<file path="src/rtl/eth_axis_tx_framer.sv">
`default_nettype none
// ============================================================================
// Module   : eth_axis_tx_framer
// Summary  : Ethernet TX framer. Serialises a 14-byte header, then the
//            payload, as one 8-bit AXI-Stream frame. Optional 802.1Q tag
//            insertion is enabled with the macro ETH_TX_FRAMER_VLAN_EN.
// Revision : 1.0 - initial release
// ============================================================================
module eth_axis_tx_framer #(
    parameter int MAX_PAYLOAD = 1500,
    parameter int CNT_W       = $clog2(MAX_PAYLOAD + 1)
) (
    input  logic        logic_clk,
    input  logic        logic_rst_n,
    input  logic        s_hdr_valid,
    output logic        s_hdr_ready,
    input  logic [47:0] s_hdr_dest_mac,
    input  logic [47:0] s_hdr_src_mac,
    input  logic [15:0] s_hdr_type,
`ifdef ETH_TX_FRAMER_VLAN_EN
    input  logic        s_hdr_vlan_valid,
    input  logic [15:0] s_hdr_vlan_tci,
`endif
    input  logic [7:0]  s_payload_tdata,
    input  logic        s_payload_tvalid,
    output logic        s_payload_tready,
    input  logic        s_payload_tlast,
    input  logic        s_payload_tuser,
    output logic [7:0]  tx_axis_tdata,
    output logic        tx_axis_tvalid,
    input  logic        tx_axis_tready,
    output logic        tx_axis_tlast,
    output logic        tx_axis_tuser,
    output logic        busy,
    output logic        error_oversize
);

`ifdef ETH_TX_FRAMER_VLAN_EN
    localparam int HDR_BYTES = 18;
`else
    localparam int HDR_BYTES = 14;
`endif
    localparam int HDR_W = HDR_BYTES * 8;

    typedef enum logic [1:0] {
        ST_IDLE    = 2'd0,
        ST_HEADER  = 2'd1,
        ST_PAYLOAD = 2'd2,
        ST_DROP    = 2'd3
    } state_t;

    state_t             state_q, state_d;
    logic [HDR_W-1:0]   hdr_sr_q, hdr_sr_d;
    logic [4:0]         hdr_cnt_q, hdr_cnt_d;
    logic [4:0]         hdr_last_q, hdr_last_d;
    logic [CNT_W-1:0]   pay_cnt_q, pay_cnt_d;
    logic [7:0]         tdata_q, tdata_d;
    logic               tvalid_q, tvalid_d;
    logic               tlast_q, tlast_d;
    logic               tuser_q, tuser_d;
    logic               err_q, err_d;
    logic               hdr_en_q;

    logic [HDR_W-1:0]   hdr_full;
    logic [4:0]         hdr_last;
    logic               out_load;

`ifdef ETH_TX_FRAMER_VLAN_EN
    always_comb begin
        if (s_hdr_vlan_valid) begin
            hdr_full = {s_hdr_dest_mac, s_hdr_src_mac, 8'h81, 8'h00, s_hdr_vlan_tci, s_hdr_type};
            hdr_last = 5'd17;
        end else begin
            hdr_full = {s_hdr_dest_mac, s_hdr_src_mac, s_hdr_type, 32'h0};
            hdr_last = 5'd13;
        end
    end
`else
    always_comb begin
        hdr_full = {s_hdr_dest_mac, s_hdr_src_mac, s_hdr_type};
        hdr_last = 5'd13;
    end
`endif

    // Output register may take a new byte whenever it is empty or being drained.
    assign out_load = !tvalid_q || tx_axis_tready;

    always_comb begin
        state_d          = state_q;
        hdr_sr_d         = hdr_sr_q;
        hdr_cnt_d        = hdr_cnt_q;
        hdr_last_d       = hdr_last_q;
        pay_cnt_d        = pay_cnt_q;
        tdata_d          = tdata_q;
        tvalid_d         = out_load ? 1'b0 : tvalid_q;
        tlast_d          = tlast_q;
        tuser_d          = tuser_q;
        err_d            = 1'b0;
        s_hdr_ready      = (state_q == ST_IDLE) && hdr_en_q;
        s_payload_tready = 1'b0;

        case (state_q)
            ST_IDLE: begin
                if (s_hdr_valid && hdr_en_q) begin
                    hdr_sr_d   = hdr_full;
                    hdr_cnt_d  = 5'd0;
                    hdr_last_d = hdr_last;
                    pay_cnt_d  = '0;
                    state_d    = ST_HEADER;
                    // First header byte goes straight out so it appears the cycle after accept.
                    if (out_load) begin
                        tdata_d   = hdr_full[HDR_W-1 -: 8];
                        tvalid_d  = 1'b1;
                        tlast_d   = 1'b0;
                        tuser_d   = 1'b0;
                        hdr_sr_d  = hdr_full << 8;
                        hdr_cnt_d = 5'd1;
                    end
                end
            end
            ST_HEADER: begin
                if (out_load) begin
                    tdata_d   = hdr_sr_q[HDR_W-1 -: 8];
                    tvalid_d  = 1'b1;
                    tlast_d   = 1'b0;
                    tuser_d   = 1'b0;
                    hdr_sr_d  = hdr_sr_q << 8;
                    hdr_cnt_d = hdr_cnt_q + 5'd1;
                    if (hdr_cnt_q == hdr_last_q) begin
                        state_d = ST_PAYLOAD;
                    end
                end
            end
            ST_PAYLOAD: begin
                s_payload_tready = out_load;
                if (s_payload_tvalid && out_load) begin
                    tdata_d   = s_payload_tdata;
                    tvalid_d  = 1'b1;
                    pay_cnt_d = pay_cnt_q + CNT_W'(1);
                    if (s_payload_tlast) begin
                        tlast_d = 1'b1;
                        tuser_d = s_payload_tuser;
                        state_d = ST_IDLE;
                    end else if (pay_cnt_q == CNT_W'(MAX_PAYLOAD - 1)) begin
                        // Truncate: close the frame as bad and discard the rest.
                        tlast_d = 1'b1;
                        tuser_d = 1'b1;
                        err_d   = 1'b1;
                        state_d = ST_DROP;
                    end else begin
                        tlast_d = 1'b0;
                        tuser_d = 1'b0;
                    end
                end
            end
            ST_DROP: begin
                s_payload_tready = 1'b1;
                if (s_payload_tvalid && s_payload_tlast) begin
                    state_d = ST_IDLE;
                end
            end
            default: state_d = ST_IDLE;
        endcase
    end

    always_ff @(posedge logic_clk or negedge logic_rst_n) begin
        if (!logic_rst_n) begin
            state_q    <= ST_IDLE;
            hdr_sr_q   <= '0;
            hdr_cnt_q  <= '0;
            hdr_last_q <= '0;
            pay_cnt_q  <= '0;
            tdata_q    <= '0;
            tvalid_q   <= 1'b0;
            tlast_q    <= 1'b0;
            tuser_q    <= 1'b0;
            err_q      <= 1'b0;
            hdr_en_q   <= 1'b0;
        end else begin
            state_q    <= state_d;
            hdr_sr_q   <= hdr_sr_d;
            hdr_cnt_q  <= hdr_cnt_d;
            hdr_last_q <= hdr_last_d;
            pay_cnt_q  <= pay_cnt_d;
            tdata_q    <= tdata_d;
            tvalid_q   <= tvalid_d;
            tlast_q    <= tlast_d;
            tuser_q    <= tuser_d;
            err_q      <= err_d;
            hdr_en_q   <= 1'b1;
        end
    end

    assign tx_axis_tdata  = tdata_q;
    assign tx_axis_tvalid = tvalid_q;
    assign tx_axis_tlast  = tlast_q;
    assign tx_axis_tuser  = tuser_q;
    assign busy           = (state_q != ST_IDLE);
    assign error_oversize = err_q;

endmodule
`default_nettype wire

</file>
<file path="config.mk">
export PLATFORM = ihp-sg13g2
export DESIGN_NAME = eth_axis_tx_framer
export DESIGN_NICKNAME = d
export VERILOG_FILES = /design/src/rtl/eth_axis_tx_framer.sv
export SDC_FILE = /design/constraint.sdc
export NUM_CORES = 1
export LEC_CHECK = 0
export CORE_UTILIZATION = 60
export DETAILED_ROUTE_END_ITERATION = 8
export DONT_BUFFER_PORTS = 1
export HOLD_SLACK_MARGIN = 0.06
export PLACE_DENSITY = 0.89
export SLEW_MARGIN = 20
export SYNTH_ARGS = -nofsm -noshare
export SYNTH_HDL_FRONTEND = slang
export SYNTH_SLANG_ARGS = --single-unit
</file>
<file path="constraint.sdc">
create_clock -name logic_clk -period 1.3 [get_ports logic_clk]
set_input_delay 0 -clock logic_clk [delete_from_list [all_inputs] [get_ports logic_clk]]
set_output_delay 0 -clock logic_clk [all_outputs]
set_load 0.05 [all_outputs]
</file>
Word level (Yosys, flattened, before mapping)
Index checks and enable logic that the tools add are counted.

storage, ports and cells
  register bits = 144
  bits of input ports = 127
  logic and storage cells = 86

cells by class
  $add $sub $neg = 2
  eq/ne operators = 12
  multiplexer cells = 44
  reductions and logical operators = 17

operator list
  operator                                       count
  two-way mux 112 bit                            3
  case mux 112 bit (2 select lines)              1
  two-way mux 8 bit                              4
  case mux 8 bit (3 select lines)                1
  two-way mux 11 bit                             2
  case mux 11 bit (2 select lines)               1
  two-way mux 1 bit                              17
  two-way mux 2 bit                              7
  adder 11 x 1 -> 11 bit, second input constant  1
  equality test 11 bit, second input constant    1
  two-way mux 5 bit                              2
  inequality test 2 bit, second input constant   5
  case mux 5 bit (2 select lines)                1
  case mux 1 bit (3 select lines)                3
  AND reduction 3 bit                            3
  case mux 2 bit (4 select lines)                1
  AND reduction 6 bit                            1
  nonzero test 2 bit                             3
  adder 5 x 1 -> 5 bit, second input constant    1
  equality test 5 x 4 -> 1 bit                   1
  AND reduction 5 bit                            1
  equality test 2 bit, second input constant     2
  logical AND 1 bit                              4
  inequality test 3 bit, second input constant   1
  8 further kinds                                8

Depth between registers and ports, before layout
Gate-level depths: netlist (run 1).

  depth after elaboration = 6
  mapped depth = 8
  gate-level depth less buffers = 4

Least setup slack after synthesis (run 1)
No wires, ideal clock.

  kind = reg-to-reg
  from = register tvalid_q (netlist: tx_axis_tvalid)
  to = register hdr_sr_q[12]
  arrival = 0.984 ns
  data required time = 1.177 ns
  setup slack = 0.193 ns
  stages on the path, launching flop included = 8
  path buffers = 3
  clock period less this slack = 1.107 ns
  cell sequence = dfrbpq_1 -> nand2b_1 -> buf_2 -> buf_8 -> buf_2 -> mux2_1 -> o21ai_1 -> o21ai_1

between the ends
  cells in the longest elaborated chain, start to end = 5
  elaborated cells between the ends (all ways) = 7
  those cells by class = eq/ne (1); mux (3); reduce/logical (3)

RTL lines
  what                               line  RTL
  start, declared                    58    logic tvalid_q, tvalid_d;
  start signal, assigned             186   tvalid_q <= tvalid_d;
  zero test 1 bit *                  86    assign out_load = !tvalid_q || tx_axis_tready;
  logical OR 1 bit *                 86
  two-way mux 112 bit                111   if (out_load) begin
  two-way mux 112 bit                104   if (s_hdr_valid && hdr_en_q) begin
  case mux 112 bit (2 select lines)  102   case (state_q)
  end signal, assigned               181   hdr_sr_q <= hdr_sr_d;
  end, declared                      53    logic [HDR_W-1:0] hdr_sr_q, hdr_sr_d;

Mark *: on every way between the ends. The rest lies on a longest branch, timed or not. The select of a mux whose other input is x is not followed.
A chain may end at the register's enable or synchronous reset.

Worst setup path after layout (run 1)
  from = register state_q[0]
  to = register hdr_sr_q[60]

between the ends
  cells in the longest elaborated chain, start to end = 3
  elaborated cells between the ends (all ways) = 7
  those cells by class = eq/ne (3); mux (1); reduce/logical (3)

RTL lines
  what                                                             line  RTL
  start, declared                                                  52    state_t state_q, state_d;
  start signal, assigned                                           180   state_q <= state_d;
  equality test 2 x 1 -> 1 bit or zero test 2 bit (tied branches)  102
  inequality test 2 bit (no source line) (tied with other cells)   n/a
  AND reduction 3 bit (no source line)                             n/a

Parallel ways exist; a longest one is shown, timed or not.

==> impl_metrics.env, run 1 <==
export IMPL_synth_cell_types=36
export IMPL_max_freq_ghz=0.8105
export IMPL_ant_nets=0
export IMPL_wire_per_inst_microns=31.17
export IMPL_synth_area_top_cells="dfrbpq_1, mux2_1, o21ai_1"
export IMPL_htreeDepth=5
export IMPL_start_util_pct=62.03
export IMPL_clock_power_share_pct=23.1
export IMPL_crit_arrival_ns=1.47
export IMPL_combPwrFrac_pct=35.4
export IMPL_antenna_found_initial=0
export IMPL_slew_headroom_pct=88.95
export IMPL_start_kind="flip-flop"
export IMPL_final_util_pct=78.40
export IMPL_crit_cells=8
export IMPL_wl_metal2_microns=19680
export IMPL_worstPathRequired_ns=1.54
export IMPL_syn2layout_area_growth_pct=26.40
export IMPL_end_kind="flip-flop"
export IMPL_max_vdd_ir_drop_uv=13030
export IMPL_post_place_ws_ns=0.01900
export IMPL_grt_pass1_wl_microns=55140
export IMPL_postSynthAreaPerCell_sq_um=16.51
export IMPL_core_area_sq_um=24620
export IMPL_die_h_microns=194.6
export IMPL_vias=7965
export IMPL_grt_pass1_vias=7628
export IMPL_leakagePower_nw=536.9
export IMPL_yosys_warnings=1
export IMPL_wl_microns=36470
export IMPL_vias_per_cell=6.808
export IMPL_layout_setup_ws_ns=0.06617
export IMPL_dr_wl_metal3_microns=14260
export IMPL_rows=41
export IMPL_violations="negative hold slack, max-fanout violations"
export IMPL_remaining_drc_errors=0
export IMPL_slew_violations=0
export IMPL_tightest_slew_ns=0.2770
export IMPL_slowest_delay_ns=0.21
export IMPL_synth_top_area_share_pct=46.19
export IMPL_switching_share_pct=30.70
export IMPL_drv_fanout=2
export IMPL_io_buffers=0
export IMPL_overflow=0
export IMPL_cp_slowest_cell="dfrbpq_2"
export IMPL_syn_inst=925
export IMPL_power_density_nw_per_um2=1204
export IMPL_fin_crit_ns=1.234
export IMPL_finalInstanceArea_sq_um=19310
export IMPL_grt_usage_pct=12.47
export IMPL_rsz0062_at_grt="true"
export IMPL_drv_max_cap_violation_count=0
export IMPL_pwr_share_seq_pct=41.5
export IMPL_clockBufferDepth=3
export IMPL_grt_max_degree=145
export IMPL_taps=0
export IMPL_yosysSeqAreaShare_pct=46.19
export IMPL_crit_buf_inv=4
export IMPL_root_buffer="buf_8"
export IMPL_io_pins=142
export IMPL_cts_tree="done"
export IMPL_fin_nets=1283
export IMPL_gp_congestion=0.5528
export IMPL_cts_made_buffers=49
export IMPL_finClkSkew_ns=0.007035
export IMPL_startpoint="state_q[0]$_DFFE_PN0P_"
export IMPL_path_delay_family="buffers and inverters"
export IMPL_timing_rr_start="state_q[0]$_DFFE_PN0P_"
export IMPL_clk_pin_slew_worst_paths_ns=0.03
export IMPL_crit_type="reg2reg"
export IMPL_internal_power_mw=16.11
export IMPL_syn_area_sq_um=15270
export IMPL_power_mw=23.25
export IMPL_dp_hpwl_microns=22280
export IMPL_reg2reg_depth=8
export IMPL_firstDrtPassIters=5
export IMPL_cp_max_fo=8
export IMPL_diodes=0
export IMPL_status="complete, but fails checks"
export IMPL_fp_dieW_microns=194.6
export IMPL_whs_ns=-0.2404
export IMPL_dr_first_iter_drc_count=722
export IMPL_finalCritPeriodShare_pct=94.91
export IMPL_synth_seq_cells=144
export IMPL_switching_power_mw=7.137
export IMPL_fill_cells=863
export IMPL_insertion_delay_ns=0.37
export IMPL_setup_violations_final=0
export IMPL_die_area_sq_um=37850
export IMPL_synth_top_area_cell="dfrbpq_1"
export IMPL_synth_fp_nets=1052
export IMPL_finalHoldViolations=144
export IMPL_hold_path_class="in2async"
export IMPL_drive_gt1_share_pct=9.402
export IMPL_dr_wl_metal4_microns=2504
export IMPL_clock_sinks=144
export IMPL_dpl_instance_area_sq_um=15510
export IMPL_crit_chain="nor2b_2 -> buf_4 -> buf_8 -> buf_2 -> buf_4 -> nand2b_1 -> o21ai_1 -> o21ai_1"
flip-flops by register name, summed over array words and instances, names as in the netlist:
name / cells
hdr_sr_q: 112
pay_cnt_q: 11
tx_axis_tdata: 8
hdr_cnt_q: 5
state_q: 2
error_oversize: 1
hdr_en_q: 1
hdr_last_q: 1
tx_axis_tlast: 1
tx_axis_tuser: 1
tx_axis_tvalid: 1
final timing paths:
path / to / slack, ns
setup / recovery: hdr_sr_q[60]$_DFFE_PN0P_ / 0.07
hold / removal: hdr_sr_q[5]$_DFFE_PN0P_ / -0.24
setup reg to reg: hdr_sr_q[60]$_DFFE_PN0P_ / 0.07
hold reg to reg: hdr_sr_q[4]$_DFFE_PN0P_ / 0.28
max in group asynchronous: hdr_cnt_q[2]$_DFFE_PN0P_ / 1.34
min in group logic_clk: hdr_sr_q[3]$_DFFE_PN0P_ / 0.14
metal layers:
metal   vias up  GRT usage, %  share of wire (%)
Metal1     3777             -                  -
Metal2     3760         34.41                 54
Metal3      416         16.94                 39
Metal4       12        0.5909                6.9
Metal5        -             0              0.088
power groups by stage:
stage | combinational (mW) | clock, mW | sequential (mW)
after floorplan | 5.88 | 0 | 9.38
after CTS | 7.66 | 5.35 | 9.58
after detailed placement | 7.21 | 0 | 9.62
final | 8.23 | 5.37 | 9.65
after global placement | 6.93 | 0 | 9.56
after global routing | 8.95 | 5.60 | 9.76
cells by family after synthesis:
| group | share of synthesized area (%) |
|---|---|
| and+or+nand+nor | 16.74 |
| AOI/OAI and AO/OA | 15.55 |
| DFF | 46.19 |
| muxes | 14.85 |
| buffers and inverters | 6.344 |
| xor gates and xnor gates | 0.2851 |
| other | 0.04752 |
final cells by class:
cell class	instances	area (sq um)	share of cell area [%]
Clock buffer	49	1504	7.791
Clock inverter	16	87.09	0.4511
Inverter	18	99.79	0.5169
Multi-Input combinational cell	685	7249	37.55
Sequential cell	144	7060	36.57
Tie cell	1	7.258	0.03759
Timing Repair Buffer	257	3299	17.09
cells in the mapped netlist:
| library cell | instances |
|---|---|
| or2_1 | 1 |
| a22oi_1 | 2 |
| nand4_1 | 6 |
| tiehi | 1 |
| buf_8 | 9 |
| nand3b_1 | 3 |
| buf_1 | 12 |
| dfrbpq_1 | 144 |
| and4_1 | 1 |
| or3_1 | 2 |
| buf_4 | 5 |
| nor2b_1 | 3 |
| nor4_2 | 1 |
| and2_1 | 4 |
| a221oi_1 | 2 |
| mux2_1 | 125 |
| inv_1 | 18 |
| nand2_1 | 118 |
| nor3_2 | 1 |
| and3_1 | 2 |
| nand2_2 | 2 |
| xnor2_1 | 3 |
| nand3_1 | 4 |
| or4_1 | 3 |
| nor2_2 | 1 |
| a21o_1 | 3 |
| buf_16 | 1 |
| o21ai_1 | 237 |
| nor4_1 | 1 |
| nor2b_2 | 2 |
| nand2b_2 | 2 |
| nand2b_1 | 117 |
| nor2_1 | 20 |
| buf_2 | 50 |
| nor3_1 | 4 |
| a21oi_1 | 15 |
metrics by stage:
step | TNS, ns | instances
6_report | 0 | 1170
2_1_floorplan | 0 | 925
3_5_place_dp | 0 | 974
4_1_cts | 0 | 1166
5_1_grt | -0.02385 | 1170
3_3_place_gp | 0 | 974
what timing repair did:
item                                    in CTS  in global routing
endpoints found under the hold margin      279                 73
endpoints found under the setup margin      10                 69
gates resized for setup                      5                 19
hold buffers                               127                  1
setup buffers                                0                  3
layout by cell type (no fill, tap or decap), types with 4 or more instances in the layout:
cell / netlist / final
nor3_1: 4 / 4
and2_1: 4 / 4
buf_1: 12 / 83
buf_8: 9 / 41
buf_16: 1 / 17
inv_1: 18 / 33
nand4_1: 6 / 6
buf_2: 50 / 30
dlygate4sd3_1: 0 / 127
nand2_1: 118 / 118
mux2_1: 125 / 125
o21ai_1: 237 / 237
dfrbpq_1: 144 / 141
nor2_1: 20 / 20
nand3_1: 4 / 4
a21oi_1: 15 / 15
nand2b_1: 117 / 116
buf_4: 5 / 8
Note: power is estimated with default switching activity, not from simulation.
==> run 2, diff against run 1 <==
clock period = 1.6 ns   (was 1.3 ns; I/O delays follow)
==> run 2 against run 1 <==
Net effect:
- the flow still finishes with violations (negative hold slack, max-fanout violations)
- hold slack got worse by 0.018 ns
- core utilization increased by 1.7 points
- combinational power fell by 19%
- flip-flop and latch count unchanged
- register-to-register slack got worse by 0.04 ns
- maximum frequency down 22%
- via count is 2.5% higher
- clock power decreased by 19%
- critical endpoint is now hdr_sr_q[59]$_DFFE_PN0P_
==> impl_metrics.env, run 2 (synthesis gave the netlist of run 1 again) <==
export IMPL_slew_violations=0
export IMPL_grt_pass1_vias=7936
export IMPL_setup_violations_final=0
export IMPL_rsz0062_at_grt="true"
export IMPL_dp_hpwl_microns=21920
export IMPL_finalHoldViolations=144
export IMPL_root_buffer="buf_8"
export IMPL_largest_reg_flops=112
export IMPL_fin_crit_ns=1.574
export IMPL_die_area_sq_um=37850
export IMPL_overflow=0
export IMPL_status="complete, but fails checks"
export IMPL_wl_microns=37680
export IMPL_vias_per_cell=6.800
export IMPL_final_common_cell="o21ai_1"
export IMPL_die_h_microns=194.6
export IMPL_finalCritPeriodShare_pct=98.35
export IMPL_diodes=0
export IMPL_end_kind="flip-flop"
export IMPL_violations="negative hold slack, max-fanout violations"
export IMPL_rows=41
export IMPL_io_buffers=0
export IMPL_tightest_slew_ns=0.3116
export IMPL_reg2reg_slack_ns=0.03
export IMPL_final_util_pct=80.10
export IMPL_antenna_found_initial=0
export IMPL_max_freq_ghz=0.6355
export IMPL_gp_congestion=0.5622
export IMPL_fin_nets=1314
export IMPL_whs_ns=-0.2581
export IMPL_worstPathRequired_ns=1.83
export IMPL_grt_pass1_wl_microns=57050
export IMPL_grt_usage_pct=12.94
export IMPL_taps=0
export IMPL_fp_dieW_microns=194.6
export IMPL_dr_first_iter_drc_count=740
export IMPL_crit_arrival_ns=1.81
export IMPL_clockBufferDepth=3
export IMPL_leakagePower_nw=528.8
export IMPL_clk_pin_slew_worst_paths_ns=0.03
export IMPL_crit_type="reg2reg"
export IMPL_cts_tree="done"
export IMPL_cp_max_fo=8
export IMPL_remaining_drc_errors=0
export IMPL_start_util_pct=62.03
export IMPL_drive_gt1_share_pct=6.328
export IMPL_finClkSkew_ns=0.007394
export IMPL_top_register="hdr_sr_q"
export IMPL_ant_nets=0
export IMPL_firstDrtPassIters=4
export IMPL_max_vdd_ir_drop_uv=19790
export IMPL_final_cell_mix="o21ai_1, dlygate4sd3_1, dfrbpq_1"
export IMPL_start_kind="flip-flop"
export IMPL_clock_sinks=144
export IMPL_htreeDepth=5
export IMPL_vias=8167
export IMPL_wire_per_inst_microns=31.37
export IMPL_io_pins=142
export IMPL_drv_fanout=1
export IMPL_slew_headroom_pct=87.57
export IMPL_power_density_nw_per_um2=957.4
export IMPL_core_area_sq_um=24620
export IMPL_fill_cells=785
export IMPL_cts_made_buffers=49
export IMPL_grt_max_degree=145
export IMPL_insertion_delay_ns=0.37
export IMPL_drv_max_cap_violation_count=0
export IMPL_hold_path_class="in2async"
export IMPL_syn2layout_area_growth_pct=29.13
==> run 2: cell types whose count changed in the layout (fill, tap and decap cells not counted) <==
cell,delta
dlygate4sd3_1,+42
inv_1,+1
buf_16,-1
dfrbpq_2,-3
buf_4,-6
buf_1,+19
buf_8,-4
buf_2,-19
dfrbpq_1,+3
inv_2,-1
==> run 2: per-stage QoR <==
step	power, mW	cells	cell area [sq um]	setup TNS (ns)	setup WS [ns]
3_5_place_dp	13.46	966	15350	0	0.1972
6_report	18.88	1201	19720	0	0.02640
5_1_grt	19.75	1201	19720	-0.03022	-0.03022
3_3_place_gp	13.17	966	15350	0	0.2783
4_1_cts	18.33	1199	19680	0	0.02021
2_1_floorplan	12.40	925	15270	0	0.4928
==> run 2: timing repair <==
item,4_1_cts,5_1_grt
gates resized for setup,0,6
setup buffers,0,1
endpoints found under the setup margin,0,15
endpoints found under the hold margin,279,145
hold buffers,168,1
==> run 2: power by group <==
part / internal, mW / switching, mW / total (mW)
logic: 2.98 / 3.70 / 6.68
registers: 7.10 / 0.750 / 7.84
clock network: 2.99 / 1.36 / 4.36
==> run 2: worst paths after layout <==
kind                            cells after the start                startpoint                       end
worst max-delay path                                8  tx_axis_tvalid$_DFF_PN0_  hdr_sr_q[59]$_DFFE_PN0P_
worst min-delay path                                0               logic_rst_n   hdr_sr_q[3]$_DFFE_PN0P_
worst max register to register                      8  tx_axis_tvalid$_DFF_PN0_  hdr_sr_q[59]$_DFFE_PN0P_
worst min register to register                      2  hdr_sr_q[32]$_DFFE_PN0P_  hdr_sr_q[32]$_DFFE_PN0P_
max in group asynchronous                           0               logic_rst_n  hdr_sr_q[64]$_DFFE_PN0P_
min in group logic_clk                              3            tx_axis_tready  tx_axis_tvalid$_DFF_PN0_
==> run 2: area by class of cell <==
cell class                 instances  area (sq um)  share of cell area, %
inverter                          18         97.98                 0.4968
timing repair buffer             288          3723                  18.88
sequential                       144          7054                  35.77
tie                                1         7.258                0.03680
clock buffer                      49          1504                  7.627
multi-input combinational        685          7249                  36.75
clock inverter                    16         87.09                 0.4416
==> run 2: worst max-delay path: stages (launching register included) <==
cell	delay (ns)
dfrbpq_1	0.18
nand2b_2	0.07
buf_8	0.11
buf_4	0.13
buf_2	0.12
mux2_1	0.18
dlygate4sd3_1	0.40
o21ai_1	0.16
o21ai_1	0.11
==> run 2: metal layers <==
metal / track usage (%) / routed length, microns / vias to the layer above
Metal5: 0 / 5 / -
Metal4: 1.587 / 3247 / 2
Metal3: 17.16 / 14260 / 464
Metal2: 35.29 / 20160 / 3869
Metal1: - / - / 3832
==> run 3, diff against run 2 <==
ABC_AREA = 1   (was unset)
CORE_ASPECT_RATIO = 1.2   (was unset)
==> run 3 against run 2 <==
Net effect:
- final cell count rose by 12%
- highest routed layer unchanged
- worst setup slack better by 0.0031 ns
- critical path type unchanged
- global-route usage up 1.9 points
- via count rose by 15%
- hold slack better by 0.0034 ns
- the flow still finishes with violations (negative hold slack, max-fanout violations)
- maximum frequency is 0.20% higher
==> impl_metrics.env, run 3 <==
export IMPL_post_place_ws_ns=0.1870
export IMPL_synth_area_top_cells="dfrbpq_1, o21ai_1, inv_1"
export IMPL_clockBufferDepth=3
export IMPL_crit_type="reg2reg"
export IMPL_dp_cells=1127
export IMPL_cp_slowest_cell="dlygate4sd3_1"
export IMPL_cts_tree="done"
export IMPL_violations="negative hold slack, max-fanout violations"
export IMPL_clock_sinks=144
export IMPL_grtUsagemetal2_pct=40.13
export IMPL_setup_violations_final=0
export IMPL_max_freq_ghz=0.6367
export IMPL_gp_congestion=0.5360
export IMPL_internal_power_mw=12.19
export IMPL_grt_usage_pct=14.85
export IMPL_drv_fanout=1
export IMPL_slew_headroom_pct=79.45
export IMPL_grt_max_degree=145
export IMPL_diodes=0
export IMPL_finalSetupTns_ns=0
export IMPL_clock_power_share_pct=24.3
export IMPL_whs_ns=-0.2547
export IMPL_status="complete, but fails checks"
export IMPL_remaining_drc_errors=0
export IMPL_final_common_cell="o21ai_1"
export IMPL_worstPathRequired_ns=1.84
export IMPL_finalHoldViolations=144
export IMPL_wire_per_inst_microns=31.59
export IMPL_holdBufCountCts=153
export IMPL_slowest_delay_ns=0.41
export IMPL_layout_setup_ws_ns=0.02948
export IMPL_final_util_pct=78.50
export IMPL_fin_crit_ns=1.571
export IMPL_max_vdd_ir_drop_uv=12020
export IMPL_synth_seq_cells=144
export IMPL_die_area_sq_um=37980
export IMPL_synthMuxAreaShare_pct=2.725
export IMPL_finClkSkew_ns=0.01202
export IMPL_vias=9378
export IMPL_grt_pass1_wl_microns=64400
export IMPL_cts_setup_buffers=0
export IMPL_syn2layout_area_growth_pct=26.81
export IMPL_core_area_sq_um=24740
export IMPL_synth_top_area_share_pct=46.06
export IMPL_start_kind="flip-flop"
export IMPL_largest_reg_flops=112
export IMPL_crit_chain="nand2b_2 -> buf_2 -> buf_1 -> buf_2 -> o21ai_1 -> dlygate4sd3_1 -> o21ai_1 -> o21ai_1"
export IMPL_fin_nets=1458
export IMPL_leakagePower_nw=538.8
export IMPL_tightest_slew_ns=0.5153
export IMPL_yosys_warnings=1
export IMPL_path_common_cell="o21ai_1"
export IMPL_crit_arrival_ns=1.81
export IMPL_htreeDepth=5
export IMPL_synth_main_ff_cell="dfrbpq_1"
export IMPL_top_register="hdr_sr_q"
export IMPL_instances_no_fill=1345
export IMPL_syn_inst=1080
export IMPL_pwr_share_seq_pct=42.7
export IMPL_slew_violations=0
export IMPL_firstDrtPassIters=6
export IMPL_rsz0062_at_grt="true"
export IMPL_synth_comb_area_leader="compound AO/OA/AOI/OAI gates"
export IMPL_rows=45
export IMPL_multiInputGateArea_sq_um=6245
export IMPL_power_density_nw_per_um2=938.2
export IMPL_fill_cells=836
export IMPL_root_buffer="buf_8"
export IMPL_synth_simple_area_share_pct=9.786
export IMPL_synth_fp_nets=1207
export IMPL_grt_busiest_layer="Metal2"
export IMPL_taps=0
export IMPL_postSynthAreaPerCell_sq_um=14.18
export IMPL_hold_path_class="in2async"
export IMPL_antenna_found_initial=0
export IMPL_cp_max_fo=8
export IMPL_start_util_pct=61.91
export IMPL_end_kind="flip-flop"
export IMPL_final_cell_mix="o21ai_1, inv_1, dlygate4sd3_1"
export IMPL_drive_gt1_share_pct=9.368
export IMPL_synth_most_common_cell="o21ai_1"
export IMPL_use_metal3_pct=18.85
export IMPL_use_metal4_pct=3.358
export IMPL_synth_compound_area_share_pct=28.21
export IMPL_syn_area_sq_um=15320
export IMPL_register_area_sq_um=7054
export IMPL_synth_cell_types=27
export IMPL_die_h_microns=210.0
export IMPL_dp_hpwl_microns=24130
export IMPL_wl_microns=42490
export IMPL_synth_xor_xnor_area_share_pct=0
export IMPL_overflow=0
export IMPL_switching_share_pct=33.07
export IMPL_ant_nets=0
export IMPL_io_pins=142
export IMPL_insertion_delay_ns=0.38
export IMPL_finalCritPeriodShare_pct=98.16
export IMPL_vias_per_cell=6.972
export IMPL_synth_common_cells="o21ai_1, inv_1, dfrbpq_1, nand2_1, a21oi_1"
export IMPL_yosysSeqAreaShare_pct=46.06
export IMPL_fp_dieW_microns=180.8
export IMPL_synth_top_area_cell="dfrbpq_1"
export IMPL_clk_pin_slew_worst_paths_ns=0.03
export IMPL_grt_pass1_vias=8868
export IMPL_io_buffers=0
export IMPL_cts_made_buffers=49
export IMPL_dr_first_iter_drc_count=1017
export IMPL_switching_power_mw=6.027
export IMPL_combPwrFrac_pct=33.0
export IMPL_drv_max_cap_violation_count=0
run 3: cell types whose count changed after synthesis, moves of 40 or more:
cell,change
o21ai_1,+85
inv_1,+172
a21oi_1,+60
a21oi_2,+40
mux2_1,-102
nand2b_1,-112
run 3: area by class of cell:
cell class                      count  area share (%)
Sequential cell                   144           36.32
Tie cell                            1         0.03737
Clock inverter                     16          0.4484
Inverter                          193           5.512
Timing Repair Buffer              276           17.78
Clock buffer                       49           7.745
Multi-Input combinational cell    666           32.16
run 3: cell families (layout without fill, tap and decap cells):
group,count (synthesis),after routing
flip-flops,144,144
other,1,1
AO/OA/AOI/OAI,449,449
buffers and inverters,269,534
multiplexers,23,23
AND/OR/NAND/NOR,194,194
run 3: worst max-delay path, delay by kind of cell (launching register included):
kind	cells	cell delay, ns
buffers and inverters	4	0.85
AOI/OAI and AO/OA	3	0.34
and+or+nand+nor	1	0.07
DFF	1	0.19
run 3: metrics by stage:
| step | cell area [sq um] | total power [mW] | hold slack (ns) |
|---|---|---|---|
| 2_1_floorplan | 15320 | 11.80 | 0.08143 |
| 3_3_place_gp | 15300 | 12.43 | 0.08682 |
| 4_1_cts | 19390 | 17.46 | -0.1881 |
| 3_5_place_dp | 15300 | 12.68 | 0.08788 |
| 6_report | 19420 | 18.22 | -0.2547 |
| 5_1_grt | 19420 | 18.94 | -0.2238 |
run 3: per-layer routing:
layer / routed length [microns] / share of wire (%)
Metal5: 16 / 0.038
Metal4: 6284 / 15
Metal2: 20570 / 48
Metal3: 15630 / 37
run 3: power groups by stage:
| stage | combinational [mW] | sequential (mW) | clock (mW) |
|---|---|---|---|
| floorplan | 4.17 | 7.63 | 0 |
| global placement | 4.74 | 7.70 | 0 |
| detailed placement | 4.95 | 7.73 | 0 |
| CTS | 5.43 | 7.71 | 4.32 |
| global route | 6.50 | 7.86 | 4.58 |
| finish | 6.01 | 7.78 | 4.43 |
run 3: worst paths after layout:
| check | from | to | slack, ns | cells after the start |
|---|---|---|---|---|
| hold reg to reg | hdr_sr_q[107]$_DFFE_PN0P_ | hdr_sr_q[107]$_DFFE_PN0P_ | 0.30 | 2 |
| hold / removal | logic_rst_n | tx_axis_tdata[3]$_DFFE_PN0P_ | -0.25 | 0 |
| max in group asynchronous | logic_rst_n | hdr_sr_q[50]$_DFFE_PN0P_ | 1.70 | 0 |
| min in group logic_clk | tx_axis_tready | hdr_sr_q[68]$_DFFE_PN0P_ | 0.09 | 6 |
| setup reg to reg | tx_axis_tvalid$_DFF_PN0_ | hdr_sr_q[104]$_DFFE_PN0P_ | 0.03 | 8 |
| setup / recovery | tx_axis_tvalid$_DFF_PN0_ | hdr_sr_q[104]$_DFFE_PN0P_ | 0.03 | 8 |
run 3: timing repair:
item / CTS / global route
resized for setup: 0 / 15
endpoints found under the setup margin: 0 / 26
hold endpoints to repair: 280 / 144
